===== config.mk =====
export PLATFORM = ihp-sg13g2
export DESIGN_NAME = rf_write_arbiter
export DESIGN_NICKNAME = d
export VERILOG_FILES = /design/src/rtl/rf_pkg.sv /design/src/rtl/rr_arbiter.sv /design/src/rtl/rf_write_arbiter.sv
export SDC_FILE = /design/constraint.sdc
export NUM_CORES = 1
export LEC_CHECK = 0
export BUFFER_PORTS_ARGS = -buffer_cell sg13g2_buf_2
export CAP_MARGIN = 10
export CORE_MARGIN = 20
export CORE_UTILIZATION = 44
export DETAILED_ROUTE_END_ITERATION = 7
export HOLD_SLACK_MARGIN = 0.02
export PLACE_DENSITY = 0.87
export SLEW_MARGIN = 20
export SYNTH_ARGS = -nofsm -noshare
export SYNTH_HDL_FRONTEND = slang
export SYNTH_SLANG_ARGS = --single-unit

===== constraint.sdc =====
create_clock -name clk -period 1.65 [get_ports clk]
set_input_delay 0.33 -clock clk [delete_from_list [all_inputs] [get_ports clk]]
set_output_delay 0.33 -clock clk [all_outputs]
set_load 0.02 [all_outputs]

===== src/rtl/rf_pkg.sv =====
// Shared constants, write-request record and round-robin pick helper for the
// register-file write-port arbiter.
package rf_pkg;

  localparam int XLEN    = 32;
  localparam int AW      = 5;
  localparam int MAX_REQ = 8;

  typedef struct packed {
    logic [AW-1:0]   addr;
    logic [XLEN-1:0] data;
  } rf_wr_req_t;

  // First set bit of valid_mask at or above ptr, wrapping modulo n (n <= MAX_REQ).
  // Returns ptr when nothing is set; callers qualify with |valid_mask.
  function automatic logic [2:0] rr_pick(input logic [MAX_REQ-1:0] valid_mask,
                                         input logic [2:0]         ptr,
                                         input int                 n);
    logic [3:0] idx;
    logic       found;
    rr_pick = ptr;
    found   = 1'b0;
    for (int k = 0; k < MAX_REQ; k++) begin
      idx = {1'b0, ptr} + 4'(k);
      if (idx >= 4'(n)) idx = idx - 4'(n);
      if (!found && k < n && valid_mask[idx[2:0]]) begin
        rr_pick = idx[2:0];
        found   = 1'b1;
      end
    end
  endfunction

endpackage


===== src/rtl/rr_arbiter.sv =====
// Round-robin arbiter: N-wide request vector in, one-hot grant plus index out.
// Every grant is assumed accepted, so the pointer moves whenever any request is set.
module rr_arbiter #(
  parameter int N = 3
) (
  input  logic                 clk,
  input  logic                 rst_n,
  input  logic [N-1:0]         req,
  output logic [N-1:0]         gnt,
  output logic [$clog2(N)-1:0] gnt_idx
);
  import rf_pkg::*;

  localparam int IW = $clog2(N);

  logic [IW-1:0] rr_ptr;
  logic [IW-1:0] win;

  // NOTE: every signal assigned in always_comb gets a default first so no latch is inferred.
  always_comb begin
    win = IW'(rr_pick(MAX_REQ'(req), 3'(rr_ptr), N));
    gnt = '0;
    if (|req) gnt[win] = 1'b1;
  end

  assign gnt_idx = win;

  // NOTE: sequential state uses non-blocking assignments only.
  always_ff @(posedge clk or negedge rst_n) begin
    if (!rst_n) begin
      rr_ptr <= '0;
    end else if (|req) begin
      rr_ptr <= (win == IW'(N - 1)) ? '0 : win + 1'b1;
    end
  end

endmodule


===== src/rtl/rf_write_arbiter.sv =====
// Shares the single register-file write port among NUM_REQ requesters, latency 1.
// Define RF_ARB_FIXED_PRIO_EN for fixed lowest-index priority instead of round-robin.
module rf_write_arbiter #(
  parameter int NUM_REQ = 3,
  parameter int XLEN    = rf_pkg::XLEN,
  parameter int AW      = rf_pkg::AW
) (
  input  logic                       clk,
  input  logic                       rst_n,
  input  logic [NUM_REQ-1:0]         req_valid,
  output logic [NUM_REQ-1:0]         req_ready,
  input  logic [NUM_REQ*AW-1:0]      req_addr,
  input  logic [NUM_REQ*XLEN-1:0]    req_data,
  input  logic                       stall,
  output logic                       rf_we,
  output logic [AW-1:0]              rf_waddr,
  output logic [XLEN-1:0]            rf_wdata,
  output logic [$clog2(NUM_REQ)-1:0] grant_id,
  output logic [2**AW-1:0]           pend_mask
);
  import rf_pkg::*;

  localparam int GW = $clog2(NUM_REQ);

  logic [NUM_REQ-1:0] eligible;
  logic [GW-1:0]      win;
  logic               handshake;
  logic [AW-1:0]      sel_addr;
  logic [XLEN-1:0]    sel_data;

  // Ready is forced low while reset is held, not just after the first edge.
  assign eligible = req_valid & {NUM_REQ{~stall & rst_n}};

`ifdef RF_ARB_FIXED_PRIO_EN
  always_comb begin
    win       = GW'(rr_pick(MAX_REQ'(eligible), 3'd0, NUM_REQ));
    req_ready = '0;
    if (|eligible) req_ready[win] = 1'b1;
  end
`else
  rr_arbiter #(.N(NUM_REQ)) u_rr_arbiter (
    .clk     (clk),
    .rst_n   (rst_n),
    .req     (eligible),
    .gnt     (req_ready),
    .gnt_idx (win)
  );
`endif

  assign handshake = |(req_valid & req_ready);
  assign sel_addr  = req_addr[int'(win)*AW +: AW];
  assign sel_data  = req_data[int'(win)*XLEN +: XLEN];

  // Writes to x0 still take a grant slot but never raise rf_we.
  always_ff @(posedge clk or negedge rst_n) begin
    if (!rst_n) begin
      rf_we    <= 1'b0;
      rf_waddr <= '0;
      rf_wdata <= '0;
      grant_id <= '0;
    end else if (handshake) begin
      rf_we    <= (sel_addr != '0);
      rf_waddr <= sel_addr;
      rf_wdata <= sel_data;
      grant_id <= win;
    end else begin
      rf_we    <= 1'b0;
    end
  end

  always_comb begin
    pend_mask = '0;
    if (rf_we) pend_mask[rf_waddr] = 1'b1;
  end

endmodule


==> results.txt <==
Largest net degree at the start of global routing = 9
Mapped cell area = 4590 um2
# hold bufs at CTS = 0
Core Footprint = 10000 um2
P per Cell Area = 568 nW/um2
Max-fanout violation count = 0
Hold WS = 0.312 ns
Placer Congestion = 0.643
Status = finished clean
Clock transition at path regs = 0.04 ns
Initial Util = 0.459
Fin crit share = 0.954
Port Buf Inserts = 191
Vias per cell = 5.88
Drt wl/cell = 28.1 um
HP Class = reg2reg
H-tree depth = 3
DP Cell Count = 526
Top cells by area, synth = dfrbpq_1, a21o_1, a22oi_1, a21oi_1, nand2_1
Worst endpoint data arrival time = 1.24 ns
Number of remaining DRC errors = 0
Synth top area share = 0.448
Setup TNS = 0 ns
Worst setup margin = 0.0761 ns
Placement Setup Slack = -0.0298 ns
Tap Cells = 0
Synth Net Count = 433
DRT Pass-1 Iters = 4
Slew @ Worst Pin = 0.335 ns
Layout Nets = 655
Total CTS buffers = 9
Final hold violations = 0
Xor/xnor share of the synthesized area = 0
Final setup vio count = 0
WP data required = 1.32 ns
Clock Latency Late Sink = 0.23 ns
Leak = 252 nW
Critical path class = in2out
Share of layout cells above drive strength 1 = 0.389
Max-slew violation count = 0
Global route overflow = 0
First-pass GRT wire length = 21800 um
FILL cells = 528
Post-synth top area cell = dfrbpq_1
Die area = 20200 um2
Main combinational cell family by area after synthesis = compound AO/OA/AOI/OAI gates
CP max FO = 5
Die span in x = 142 um
Crit path launch type = input port
Total GRT Usage = 0.0998
Mux contribution to synthesized area = 0.00790
Worst Clk Skew = 0.00258 ns
Worst r2r src = u_rr_arbiter.rr_ptr[1]
Setup crit start = rst_n
Vias in the first global route = 3109
Mean Syn Cell Area = 14.5 um2
Slew headroom = 0.866
Design area = 6660 um2
Max clock buf depth = 2
Layout area overhead = 45.0%
CTS tree = built
Number of register bits inferred by synthesis = 42
Sequential element share of the synthesized area = 0.448
Hold Startpoint = rf_wdata[17]
Fmax = 635 MHz
CTS Sinks = 42
Antenna fix cells = 0
Synth warn = 1
Netlist cell types = 22
HPWL Detailed = 13100 um
# rows = 26
Critical path capture point type = primary output
Root buf cell = buf_4
Finished Layout Cells = 542
Initial antenna violation count = 0
Via Count = 3187
Peak supply drop = 7.54 mV
Initial DRC Count = 284
Min Tclk post-route = 1.57 ns
Max Cap Viol = 0
Post-Syn Instances = 316
Vert. Die Dim = 142 um
Simple-Gate Fraction of Synth Area = 0.206
RSZ-0062 raised after global routing = false
Ports = 192
Area of placed instances = 6480 um2
Final wirelength = 15200 um
Routed Antenna Nets = 0
Compound-cell area share of the yosys netlist = 0.286
[worst max-delay path, cell delays in order]
cell	delay, ns
buf_2	0.08
nand2b_1	0.14
buf_4	0.13
o21ai_1	0.10
a22oi_1	0.10
o21ai_1	0.13
nor2b_1	0.12
buf_2	0.12
[through the flow]
step                      power [mW]  utilization
final                           3.78        0.666
after global routing            3.98        0.666
after CTS                       3.79        0.665
after detailed placement        3.34        0.648
after global placement          3.29        0.648
after floorplan                 2.72            -
[cell usage in the layout (no fill, tap or decap), types with 2 or more instances in the layout]
| cell | n |
|---|---|
| nor2_1 | 41 |
| nand3b_1 | 4 |
| nand3_1 | 4 |
| nand2_1 | 45 |
| nand4_1 | 3 |
| and2_1 | 4 |
| dfrbpq_1 | 41 |
| nor2b_1 | 8 |
| o21ai_1 | 14 |
| mux2_1 | 2 |
| buf_1 | 36 |
| buf_4 | 11 |
| a22oi_1 | 33 |
| a221oi_1 | 4 |
| nand2b_1 | 5 |
| a21oi_1 | 36 |
| inv_1 | 13 |
| a21o_1 | 35 |
| buf_2 | 197 |
[synthesized netlist by cell type]
library cell,count
buf_1,17
buf_4,1
o21ai_1,14
nor2_1,41
a22oi_1,33
a221oi_1,4
nor2b_1,9
buf_2,7
a21o_1,35
nand2b_1,5
and4_1,1
mux2_1,2
inv_1,7
a21oi_1,36
nand3b_1,4
dfrbpq_1,42
nand3_1,4
nor3_1,1
nand2_1,45
or4_1,1
nand4_1,3
and2_1,4
[path summary, 6_finish.rpt]
kind,depth (start not counted),to,slack [ns]
setup / recovery,8,req_ready[1],0.08
max in group asynchronous,4,rf_waddr[4],0.63
hold reg to reg,1,rf_wdata[17],0.31
hold / removal,1,rf_wdata[17],0.31
min in group asynchronous,2,u_rr_arbiter.rr_ptr[0],0.47
setup reg to reg,10,rf_wdata[31],0.21
[cell families (layout without fill, tap and decap cells)]
| kind of cell | after synthesis | after routing |
|---|---|---|
| AOI/OAI and AO/OA | 122 | 122 |
| buffers and inverters | 32 | 258 |
| DFF | 42 | 42 |
| muxes | 2 | 2 |
| and+or+nand+nor | 118 | 118 |
[what timing repair did]
action,4_1_cts,5_1_grt
gates resized for setup,0,2
setup buffers,0,1
endpoints found under the setup margin,0,8
[registers in the layout, indices dropped and copies added (netlist names)]
name and flops:
grant_id 2, rf_waddr 5, rf_wdata 32, rf_we 1, u_rr_arbiter.rr_ptr 2
[final cells by class]
class                      instances  area (um2)  area share
clock inverter                     6        32.7     0.00490
timing repair buffer             236        2100       0.315
clock buffer                       9         131      0.0196
sequential                        42        2060       0.309
inverter                           7        38.1     0.00572
multi-input combinational        242        2300       0.345
[routing by layer]
metal	up-vias	track usage	part of all wire	wire, um
Metal3	116	0.170	0.50	7660
Metal1	1600	-	-	-
Metal5	-	0	0.00026	4
Metal2	1469	0.234	0.46	6960
Metal4	2	0.00281	0.040	603
[report_power, final]
group | switching [mW] | total (mW) | internal (mW)
Clock | 0.234 | 0.446 | 0.211
Sequential | 0.140 | 1.93 | 1.79
Combinational | 0.798 | 1.41 | 0.610
No activity file was read; power rests on OpenSTA's default activity.
